--- src/rtl/rx_tlp_sender.sv ---
// Drains QWORDs from the rx buffer into posted 64-bit memory-write TLPs (4DW header) aimed at
// the current host huge page, and writes the page fill count into QW 0 when a page is closed.
`ifndef BF
`define BF 4
`endif

module rx_tlp_sender #(
  parameter int unsigned RESERVED_QW = 16,
  parameter int unsigned TLP_QW_MAX  = 16,
  parameter logic [7:0]  TAG         = 8'h00
) (
  input  logic              clk250,
  input  logic              reset_n,
  input  logic              trigger_tlp,
  input  logic              change_huge_page,
  input  logic              send_last_tlp_change_huge_page,
  input  logic [4:0]        qwords_to_send,
  output logic              trigger_tlp_ack,
  output logic              change_huge_page_ack,
  output logic [`BF+1:0]    commited_rd_address,
  output logic [`BF:0]      rd_addr,
  input  logic [63:0]       rd_data,
  input  logic [63:0]       huge_page_addr,
  input  logic              huge_page_available,
  output logic              huge_page_closed,
  input  logic [15:0]       cfg_completer_id,
  output logic [63:0]       trn_td,
  output logic [7:0]        trn_trem_n,
  output logic              trn_tsof_n,
  output logic              trn_teof_n,
  output logic              trn_tsrc_rdy_n,
  input  logic              trn_tdst_rdy_n
);

  localparam int BFW = `BF;

  typedef enum logic [3:0] {
    IDLE, HDR0, HDR1, DATA, CLOSE_GAP, CLOSE_HDR0, CLOSE_HDR1, CLOSE_DATA, ACK_TRIG, ACK_CHG
  } state_t;

  state_t        state;
  logic          trigger_reg;
  logic          change_reg;
  logic          send_last_reg;
  logic [4:0]    qw_req_reg;
  logic [4:0]    qw_cur;
  logic [4:0]    beat_cnt;
  logic          close_after;
  logic [BFW:0]  rd_ptr;
  logic [18:0]   page_qw;
  logic          beat_ok;
  logic          last_beat;
  logic          load_qw;

  function automatic logic [63:0] wr_hdr(input logic [9:0] len, input logic [15:0] cid);
    return {1'b0, 2'b11, 5'b0, 8'b0, 6'b0, len, cid, TAG, 8'hFF};
  endfunction

  function automatic logic [4:0] clamp_qw(input logic [4:0] q);
    return (q > 5'(TLP_QW_MAX)) ? 5'(TLP_QW_MAX) : q;
  endfunction

  assign trn_trem_n = 8'h00;
  assign beat_ok    = !trn_tsrc_rdy_n && !trn_tdst_rdy_n;
  assign last_beat  = (beat_cnt == qw_cur - 5'd1);
  // A QW is pulled into trn_td on the HDR1 handoff and on every non-final data beat; the
  // address runs one ahead on those cycles so the 1-cycle read latency never inserts a bubble.
  assign load_qw    = beat_ok && ((state == HDR1) || ((state == DATA) && !last_beat));
  assign rd_addr    = rd_ptr + (BFW+1)'(load_qw);

  always_ff @(posedge clk250 or negedge reset_n) begin
    if (!reset_n) begin
      state                <= IDLE;
      trigger_reg          <= 1'b0;
      change_reg           <= 1'b0;
      send_last_reg        <= 1'b0;
      qw_req_reg           <= '0;
      qw_cur               <= '0;
      beat_cnt             <= '0;
      close_after          <= 1'b0;
      rd_ptr               <= '0;
      page_qw              <= 19'(RESERVED_QW);
      commited_rd_address  <= '0;
      trigger_tlp_ack      <= 1'b0;
      change_huge_page_ack <= 1'b0;
      huge_page_closed     <= 1'b0;
      trn_td               <= '0;
      trn_tsof_n           <= 1'b1;
      trn_teof_n           <= 1'b1;
      trn_tsrc_rdy_n       <= 1'b1;
    end else begin
      trigger_reg      <= trigger_tlp;
      change_reg       <= change_huge_page;
      send_last_reg    <= send_last_tlp_change_huge_page;
      qw_req_reg       <= qwords_to_send;
      huge_page_closed <= 1'b0;

      case (state)
        IDLE: begin
          if (huge_page_available) begin
            if (trigger_reg || (send_last_reg && qw_req_reg != 5'd0)) begin
              close_after    <= !trigger_reg;
              qw_cur         <= clamp_qw(qw_req_reg);
              trn_td         <= wr_hdr({4'b0, clamp_qw(qw_req_reg), 1'b0}, cfg_completer_id);
              trn_tsof_n     <= 1'b0;
              trn_tsrc_rdy_n <= 1'b0;
              state          <= HDR0;
            end else if (change_reg || send_last_reg) begin
              trn_td         <= wr_hdr(10'd2, cfg_completer_id);
              trn_tsof_n     <= 1'b0;
              trn_tsrc_rdy_n <= 1'b0;
              state          <= CLOSE_HDR0;
            end
          end
        end
        HDR0: if (beat_ok) begin
          trn_td     <= huge_page_addr + 64'({page_qw, 3'b000});
          trn_tsof_n <= 1'b1;
          state      <= HDR1;
        end
        HDR1: if (beat_ok) begin
          trn_td     <= rd_data;
          rd_ptr     <= rd_ptr + 1'b1;
          beat_cnt   <= '0;
          trn_teof_n <= (qw_cur != 5'd1);
          state      <= DATA;
        end
        DATA: if (beat_ok) begin
          if (last_beat) begin
            commited_rd_address <= commited_rd_address + (BFW+2)'(qw_cur);
            page_qw             <= page_qw + 19'(qw_cur);
            trn_td              <= '0;
            trn_teof_n          <= 1'b1;
            trn_tsrc_rdy_n      <= 1'b1;
            if (close_after) begin
              state <= CLOSE_GAP;
            end else begin
              trigger_tlp_ack <= 1'b1;
              state           <= ACK_TRIG;
            end
          end else begin
            trn_td     <= rd_data;
            rd_ptr     <= rd_ptr + 1'b1;
            beat_cnt   <= beat_cnt + 5'd1;
            trn_teof_n <= (beat_cnt + 5'd2 != qw_cur);
          end
        end
        CLOSE_GAP: begin
          trn_td         <= wr_hdr(10'd2, cfg_completer_id);
          trn_tsof_n     <= 1'b0;
          trn_tsrc_rdy_n <= 1'b0;
          state          <= CLOSE_HDR0;
        end
        CLOSE_HDR0: if (beat_ok) begin
          trn_td     <= huge_page_addr;
          trn_tsof_n <= 1'b1;
          state      <= CLOSE_HDR1;
        end
        CLOSE_HDR1: if (beat_ok) begin
          trn_td     <= {45'b0, page_qw};
          trn_teof_n <= 1'b0;
          state      <= CLOSE_DATA;
        end
        CLOSE_DATA: if (beat_ok) begin
          trn_td               <= '0;
          trn_teof_n           <= 1'b1;
          trn_tsrc_rdy_n       <= 1'b1;
          page_qw              <= 19'(RESERVED_QW);
          huge_page_closed     <= 1'b1;
          change_huge_page_ack <= 1'b1;
          state                <= ACK_CHG;
        end
        ACK_TRIG: if (!trigger_reg) begin
          trigger_tlp_ack <= 1'b0;
          state           <= IDLE;
        end
        ACK_CHG: if (!(change_reg || send_last_reg)) begin
          change_huge_page_ack <= 1'b0;
          state                <= IDLE;
        end
        default: state <= IDLE;
      endcase
    end
  end

endmodule

--- config.mk ---
export PLATFORM = ihp-sg13g2
export DESIGN_NAME = rx_tlp_sender
export DESIGN_NICKNAME = d
export VERILOG_FILES = /design/src/rtl/rx_tlp_sender.sv
export SDC_FILE = /design/constraint.sdc
export NUM_CORES = 1
export LEC_CHECK = 0
export ABC_AREA = 1
export BUFFER_PORTS_ARGS = -buffer_cell sg13g2_buf_2
export CAP_MARGIN = 5
export CELL_PAD_IN_SITES_DETAIL_PLACEMENT = 0
export CELL_PAD_IN_SITES_GLOBAL_PLACEMENT = 1
export CORE_ASPECT_RATIO = 0.8
export CORE_MARGIN = 20
export CORE_UTILIZATION = 25
export CTS_BUF_LIST = sg13g2_buf_4
export CTS_CLUSTER_DIAMETER = 50
export DETAILED_ROUTE_END_ITERATION = 10
export MAX_ROUTING_LAYER = Metal4
export PLACE_DENSITY_LB_ADDON = 0.12
export SLEW_MARGIN = 20
export SYNTH_ARGS = -nofsm -noshare
export SYNTH_HDL_FRONTEND = slang
export SYNTH_SLANG_ARGS = --single-unit
--- constraint.sdc ---
create_clock -name clk250 -period 4.84 [get_ports clk250]
set_input_delay 0.968 -clock clk250 [delete_from_list [all_inputs] [get_ports clk250]]
set_output_delay 0.968 -clock clk250 [all_outputs]
set_load 0.02 [all_outputs]
==> reports/summary.txt, run 1 <==
Synth Area per Inst: 13.0 um^2
Vias in the first global route: 9398
Critical path class: reg -> out
Top cells by area, synth: dfrbpq_1 (41%), nand2_1 (7.3%), inv_1 (6.6%), a22oi_1 (6.0%), nor2_1 (5.7%)
XOR/XNOR Fraction of Synth Area: 3.13%
P&R area growth vs syn: 19.9%
Fmax: 0.311 GHz
Total track usage: 10.5%
Initial antenna violation count: 0
Violated checks: fanout limit
Largest Register: trn_td
Clock Root Buffer: buf_4
Compound-Gate Fraction of Synth Area: 19.0%
Hold Crit Class: reg -> reg
Arrival time worst endpoint: 2250 ps
Cell area after synthesis: 14800 um^2
Setup Viol. Count Final: 0
Outcome: finished with violations
CTS tree: built
Pre-antenna DRT Iters: 5
Hold path depth: 1
Final Hold Vio Count: 0
Detailed Place HPWL: 39500 um
Die H: 258 um
Tap Count: 0
Worst Hold End: commited_rd_address[5]
Critical Path Source: state[0]
Leading area contributor after synthesis: dfrbpq_1
First-pass GRT wire length: 68600 um
Most common cell in the synthesized netlist: inv_1
Layout fillers: 4038
Cts hold-fix bufs: 0
Top Registers: trn_td (64), page_qw (19), commited_rd_address (6)
Unrepaired setup endpoints after global routing: no
Synth cell count leaders: inv_1 (179), nand2_1 (150), dfrbpq_1 (123)
Die area: 80500 um^2
CTS Sinks: 123
GP Congestion: 0.686
Layout cell share with drive strength beyond 1: 22.5%
Max-fanout violation count: 1
Remaining antenna violation count after routing: 0
Max-slew headroom: 83.1%
Clock Latency Late Sink: 400 ps
R2R Path End: trn_td[41]
Rows: 56
Layout Skew: 14.3 ps
# DRC: 0
Starting Density: 25.8%
Ys flop type: dfrbpq_1
Register bit total from synthesis: 123
CTS buffer count: 49
Sequential share of the synthesized area: 40.7%
Overall Power: 5.07 mW
Max reg flops: 64
Power Dens Cells: 285 nW/um^2
Hold path startpoint: commited_rd_address[5]
Worst Path Required: 3870 ps
Final #Nets: 1606
Main combinational cell family by area after synthesis: simple AND/OR/NAND/NOR gates
Post-Synthesis Cells: 1140
Multiplexer share of the synthesized area: 0.245%
R2r worst-path depth: 15
Reg2reg setup slack: 1960 ps
CP Max Fanout: 8
Antenna cells: 0
Max-cap viol count: 0
Synth top area share: 40.7%
Worst slew pin tran: 425 ps
Final wirelength: 47500 um
Core area: 57500 um^2
Die W: 312 um
Grt total ovfl: 0
Clock buffer depth: 3
Boundary Pins: 245
P_leak: 2530 nW
Number of synthesis warnings: 1
Largest net degree at the start of global routing: 17
Vias post-DR: 8513
Peak supply drop: 0.0135 V
Max Slew Vio Count: 0
Setup bufs post-CTS: 0
Post-synth cell types: 35
H-Tree Depth: 5
Crit end category: output pin
DRT iter0 DRCs: 319
Post-DR vias/cell: 5.86
Simple-gate area share of the yosys netlist: 26.6%
Clock transition at path regs: 40 ps
Critical path launch point type: flop
Post_cts resized: 0
Final TNS setup: 0 ps
Port Buf Inserts: 236
RR Startpoint: state[2]
Final Cycle Share: 66.5%
Min cycle time layout: 3220 ps
Average wire per standard cell: 32.7 um
Min Hold Slack: 280 ps
-- power breakdown --
group | switching, mW | internal [mW]
sequential | 0.188 | 1.98
combinational | 1.42 | 0.804
clock | 0.307 | 0.372
-- cell usage in the layout, fill, tap and decap left out, types with 28 or more instances in the layout --
master	count
inv_1	184
dfrbpq_1	123
a22oi_1	82
buf_4	49
a221oi_1	34
buf_1	73
o21ai_1	61
nand3_1	69
nand2_1	150
nor3_1	28
a21oi_1	85
nor2_1	116
buf_2	236
-- final cells by class --
| class | instances | area, um^2 | share of cell area [%] |
|---|---|---|---|
| Multi-Input combinational cell | 774 | 7260 | 40.8 |
| Sequential cell | 123 | 6030 | 33.9 |
| Timing Repair Buffer | 309 | 2670 | 15.0 |
| Inverter | 185 | 1030 | 5.77 |
| Clock buffer | 49 | 711 | 4.00 |
| Tie cell | 8 | 58.1 | 0.327 |
| Clock inverter | 5 | 27.2 | 0.153 |
-- critical path, stage by stage (launching register included) --
cell and delay [ps]:
dfrbpq_1 280, nand2_1 200, nor2_1 260, nand2_2 130, nand2_1 220, inv_1 70, nor2_1 80, nand2_1 130
nor2b_1 140, nand3_1 110, xnor2_1 120, buf_2 110
-- how the worst max path moves through the flow --
stage	to	slack (ps)	cells past startpoint
2_1_floorplan	rd_addr[4]	1940	7
3_3_place_gp	trn_td[62]	1350	26
3_5_place_dp	trn_td[58]	1310	25
4_1_cts	rd_addr[4]	1530	15
5_1_grt	rd_addr[4]	1260	11
6_report	rd_addr[4]	1620	11
-- per-stage QoR --
stage	util, %	setup WS (ps)	cell area (um^2)	instances
6_report	30.9	1620	17800	1453
3_3_place_gp	29.6	1350	17000	1399
3_5_place_dp	29.6	1310	17000	1399
5_1_grt	30.9	1260	17800	1453
2_1_floorplan	-	1940	14900	1147
4_1_cts	30.9	1530	17800	1453
-- kinds of logic after synthesis --
group	after synthesis
compound gates	270
xor+xnor	32
buf+inv	242
flops	123
mux	2
other cells	1
simple gates	470
-- layer usage --
layer | routed length [um] | part of all wire, % | GRT usage [%] | vias to the layer above
Metal5 | 0 | 0 | - | -
Metal2 | 22900 | 48 | 16.3 | 3938
Metal4 | 370 | 0.78 | 0 | 0
Metal1 | - | - | - | 4509
Metal3 | 24200 | 51 | 14.2 | 66
Note: power is estimated with default switching activity, not from simulation.
==> run 2: changes to the inputs <==
- clock period: 4.84 -> 2.8 ns (I/O delays scaled with it)
==> reports/summary.txt, run 2 (synthesis gave the netlist of run 1 again) <==
Cell mode on critical path: buf_2
R2r worst-path depth: 13 (-2)
CTS buffer count: 49 (unchanged)
Most frequent cells in the layout: buf_2 (246), inv_1 (184), nand2_1 (149)
CTS Sinks: 123 (unchanged)
Detailed Place HPWL: 40100 um (+1.6%)
Final Cycle Share: 92.2%
CP max stage delay: 340 ps (+60 ps)
Tap Count: 0 (unchanged)
Hold Crit Class: in -> reg
Vias in the first global route: 9631 (+2.5%)
WP buf/inv: 5 (+3)
GP Congestion: 0.687 (about the same)
Final wirelength: 47800 um (+0.69%)
Min cycle time layout: 2580 ps
Grt total ovfl: 0 (unchanged)
Port Buf Inserts: 236 (unchanged)
Arrival time worst endpoint: 2840 ps (+590 ps)
Unrepaired setup endpoints after global routing: no
H-Tree Depth: 5 (unchanged)
Die H: 258 um (unchanged)
Slowest-stage cell, CP: nor4_1
Post-DP Area: 17500 um^2 (+2.6%)
Critical path class: reg -> reg
# DRC: 0 (unchanged)
Die W: 312 um (unchanged)
Setup Viol. Count Final: 0 (unchanged)
Initial antenna violation count: 0 (unchanged)
Min Hold Slack: 244 ps (-35.4 ps)
Boundary Pins: 245 (unchanged)
Starting Density: 25.8% (unchanged)
Layout Skew: 16.4 ps (+2.08 ps)
P_leak: 2500 nW (-0.98%)
Final Hold Vio Count: 0 (unchanged)
Max-cap viol count: 0 (unchanged)
Average wire per standard cell: 31.8 um (-2.6%)
Most common cell after layout, fill and taps aside: buf_2
CP Cell Sequence: inv_1, nand2b_1, nor4_1, o21ai_1, nor3_1, nor2b_1, nand2_1, buf_2, buf_2, buf_2, buf_1, a221oi_1, a22oi_1
Clock buffer depth: 3 (unchanged)
Largest net degree at the start of global routing: 17 (unchanged)
Rows: 56 (unchanged)
Max-fanout violation count: 1 (unchanged)
Max Slew Vio Count: 0 (unchanged)
Critical path launch point type: flop
Worst slew pin tran: 421 ps (-4.14 ps)
DRT iter0 DRCs: 254 (-20%)
Remaining antenna violation count after routing: 0 (unchanged)
Pre-antenna DRT Iters: 4 (-1)
CP Max Fanout: 8 (unchanged)
Core area: 57500 um^2 (unchanged)
CTS tree: built
Layout cell share with drive strength beyond 1: 23.4% (+0.86 points)
R2R Path End: trn_td[50]
Fmax: 0.387 GHz
Delay-heaviest family, CP: simple AND/OR/NAND/NOR gates
Post-DR vias/cell: 5.73 (-2.2%)
Max-slew headroom: 83.2% (+0.17 points)
Vias post-DR: 8610 (+1.1%)
Largest Register: trn_td
Critical Path Source: qw_req_reg[4]
Clock Latency Late Sink: 400 ps (about the same)
Peak supply drop: 0.0150 V (+11%)
Total track usage: 10.7% (+0.12 points)
Overall Power: 8.91 mW (+76%)
Crit end category: flop
Power Dens Cells: 488 nW/um^2 (+71%)
Violated checks: fanout limit
Outcome: finished with violations
RR Startpoint: qw_req_reg[4]
Clock Root Buffer: buf_4
P&R area growth vs syn: 23.2%
Finished Cell Area: 18300 um^2 (+2.8%)
Final #Nets: 1655 (+3.1%)
Die area: 80500 um^2 (unchanged)
Layout fillers: 4030 (-0.20%)
Crit path depth: 13 (+2)
Max reg flops: 64 (unchanged)
Worst Path Required: 3060 ps (-810 ps)
Top Registers: trn_td (64), page_qw (19), commited_rd_address (6)
Clock transition at path regs: 40 ps (about the same)
First-pass GRT wire length: 69800 um (+1.8%)
Antenna cells: 0 (unchanged)
Reg2reg setup slack: 220 ps (-1740 ps)
Worst Setup EP: trn_td[50]
-- run 2: worst reg2reg max path: stages, from the launching register on --
cell      delay [ps]
dfrbpq_1         220
inv_1            150
nand2b_1          90
nor4_1           340
o21ai_1          300
nor3_1           250
nor2b_1           90
nand2_1          190
buf_2            200
buf_2            150
buf_2            130
buf_1            170
a221oi_1          80
a22oi_1          100
-- run 2: layout make-up --
class	count	area, um^2	area share, %
tie cells	8	58.1	0.318
clock inverters	5	27.2	0.149
flip-flops and latches	123	6030	33.0
multi-input cells	774	7270	39.8
repair buffers	358	3150	17.2
clock buffers	49	711	3.89
inverters	185	1030	5.61
-- run 2: where the power goes --
| part | internal, mW | total, mW | switching, mW |
|---|---|---|---|
| registers | 3.42 | 3.74 | 0.323 |
| logic | 1.52 | 4.00 | 2.49 |
| clock network | 0.643 | 1.17 | 0.523 |
| total | 5.58 | 8.91 | 3.33 |
-- run 2: worst min path at each step --
stage | startpoint | to | slack, ps | depth (start not counted)
after floorplan | rd_ptr[0] | rd_ptr[0] | 280 | 1
after global placement | commited_rd_address[5] | commited_rd_address[5] | 270 | 1
after detailed placement | commited_rd_address[5] | commited_rd_address[5] | 280 | 1
after CTS | qwords_to_send[1] | qw_req_reg[1] | 210 | 1
after global routing | qwords_to_send[3] | qw_req_reg[3] | 180 | 1
final | qwords_to_send[3] | qw_req_reg[3] | 240 | 1
-- run 2: repair_timing --
item,CTS,global route
pin swaps,0,3
hold buffers,0,0
resized for setup,1,4
endpoints found under the setup margin,1,8
setup buffers,0,3
-- run 2: per-layer routing --
layer	vias up	track usage, %	routed length, um
Metal1	4621	-	-
Metal2	3952	16.3	23000
Metal3	37	14.6	24600
Metal4	0	0	235
Metal5	-	-	0
-- run 2: stage by stage --
step / instances / setup WS (ps) / utilization (%) / setup TNS, ps
final: 1502 / 219 / 31.8 / 0
after global routing: 1502 / 7.09 / 31.8 / 0
after CTS: 1499 / 39.8 / 31.7 / 0
after detailed placement: 1445 / -13.6 / 30.4 / -47.0
after global placement: 1445 / 14.7 / 30.4 / 0
after floorplan: 1147 / 342 / - / 0
==> run 3: changes to the inputs <==
- CORE_UTILIZATION: 25 -> 37
==> reports/summary.txt, run 3 (synthesis gave the netlist of run 1 again) <==
Outcome: finished with violations
Violated checks: fanout limit
Final Cycle Share: 91.6% (-0.60 points)
Hold Crit Class: in -> reg
Final #Nets: 1622 (-2.0%)
Critical path class: reg -> reg
GP Congestion: 0.696 (+1.3%)
Detailed Place HPWL: 35300 um (-12%)
Die H: 219 um (-15%)
Critical path launch point type: flop
Grt total ovfl: 0 (unchanged)
Power Dens Cells: 485 nW/um^2 (-0.59%)
CP Max Fanout: 7 (-1)
CP max stage delay: 250 ps (-90 ps)
Initial antenna violation count: 0 (unchanged)
First-pass GRT wire length: 63300 um (-9.3%)
Max-fanout violation count: 1 (unchanged)
Top Registers: trn_td (64), page_qw (19), commited_rd_address (6)
Vias post-DR: 8639 (+0.34%)
Clock buffer depth: 3 (unchanged)
Layout cell share with drive strength beyond 1: 23.1% (-0.22 points)
Tap Count: 0 (unchanged)
P_leak: 1360 nW (-46%)
Cell mode on critical path: nand2_2
Antenna cells: 0 (unchanged)
Starting Density: 38.2% (+12 points)
Die W: 264 um (-16%)
Final wirelength: 42500 um (-11%)
WP buf/inv: 3 (-2)
Clock Root Buffer: buf_4
RR Startpoint: qw_cur[0]
R2r worst-path depth: 29 (+16)
Most frequent cells in the layout: buf_2 (244), inv_1 (184), nand2_1 (148)
Worst Path Required: 3050 ps (about the same)
Fmax: 0.390 GHz (+0.65%)
Crit path depth: 29 (+16)
CTS tree: built
Vias in the first global route: 9186 (-4.6%)
CTS Sinks: 123 (unchanged)
Post-DR vias/cell: 5.88 (+2.6%)
DRT iter0 DRCs: 305 (+20%)
Clock Latency Late Sink: 380 ps (-20 ps)
Total track usage: 13.2% (+2.5 points)
Min cycle time layout: 2560 ps (-16.8 ps)
Metal3 Wirelength: 21100 um (-14%)
CTS buffer count: 49 (unchanged)
Largest Register: trn_td
Reg2reg setup slack: 240 ps (+20 ps)
Core area: 38800 um^2 (-33%)
Final Hold Vio Count: 0 (unchanged)
Cts hold-fix bufs: 0 (unchanged)
# DRC: 0 (unchanged)
Hold path depth: 1 (unchanged)
Layout Skew: 12.3 ps (-4.08 ps)
Max-slew headroom: 84.3% (+1.0 points)
Max-cap viol count: 0 (unchanged)
Setup Viol. Count Final: 0 (unchanged)
Final core occ: 46.2% (+14 points)
Port Buf Inserts: 236 (unchanged)
Final TNS setup: 0 ps (unchanged)
Pre-antenna DRT Iters: 4 (unchanged)
Hold path startpoint: trigger_tlp
Arrival time worst endpoint: 2820 ps (-20 ps)
Worst slew pin tran: 395 ps (-26.1 ps)
Slowest-stage cell, CP: dfrbpq_1
Largest net degree at the start of global routing: 17 (unchanged)
Peak supply drop: 0.0122 V (-19%)
Crit end category: flop
Max Slew Vio Count: 0 (unchanged)
Max reg flops: 64 (unchanged)
Worst Hold End: trigger_reg
Boundary Pins: 245 (unchanged)
WL Metal4: 614 um (+160%)
H-Tree Depth: 5 (unchanged)
DRT Metal2 WL: 20700 um (-9.8%)
Most common cell after layout, fill and taps aside: buf_2
Average wire per standard cell: 28.9 um (-9.1%)
R2R Path End: page_qw[18]
Die area: 57800 um^2 (-28%)
Remaining antenna violation count after routing: 0 (unchanged)
Delay-heaviest family, CP: simple AND/OR/NAND/NOR gates
Rows: 46 (-18%)
Clock transition at path regs: 40 ps (about the same)
P&R area growth vs syn: 20.9%
-- run 3: metrics by stage --
stage                     worst slack (ps)  power (mW)  area, um^2  hold WS (ps)  std cells
final                                  236        8.70       17900           261       1469
after global routing                 -22.8        9.34       17900           208       1469
after CTS                             10.4        8.73       17900           237       1467
after detailed placement              10.2        7.56       17100           272       1413
after global placement                58.3        7.55       17100           269       1413
after floorplan                        342        6.18       14900           276       1147
-- run 3: report_power, final --
part,internal (mW),total [mW],switching (mW)
Combinational,1.41,3.81,2.41
Clock,0.643,1.16,0.512
Sequential,3.42,3.73,0.308
-- run 3: worst max path at each step --
stage | from | endpoint | slack, ps
final | qw_cur[0] | page_qw[18] | 240
after global routing | qw_cur[0] | page_qw[18] | -20
after CTS | qw_cur[1] | rd_addr[4] | 10
after detailed placement | huge_page_addr[3] | trn_td[42] | 10
after global placement | huge_page_addr[3] | trn_td[63] | 60
after floorplan | huge_page_addr[3] | trn_td[52] | 340
-- run 3: metal layers --
metal	share of wire [%]	GRT usage (%)
Metal5	0	-
Metal4	1.4	0
Metal3	50	17.4
Metal2	49	20.9
-- run 3: area by class of cell --
type	count	area (um^2)
Clock buffer	49	711
Clock inverter	5	27.2
Fill cell	2523	20900
Inverter	185	1030
Multi-Input combinational cell	774	7270
Sequential cell	123	6030
Tie cell	8	58.1
Timing Repair Buffer	325	2800
-- run 3: timing repair --
item | CTS | global route
resized for setup | 0 | 6
setup buffers | 0 | 2
endpoints found under the setup margin | 0 | 7
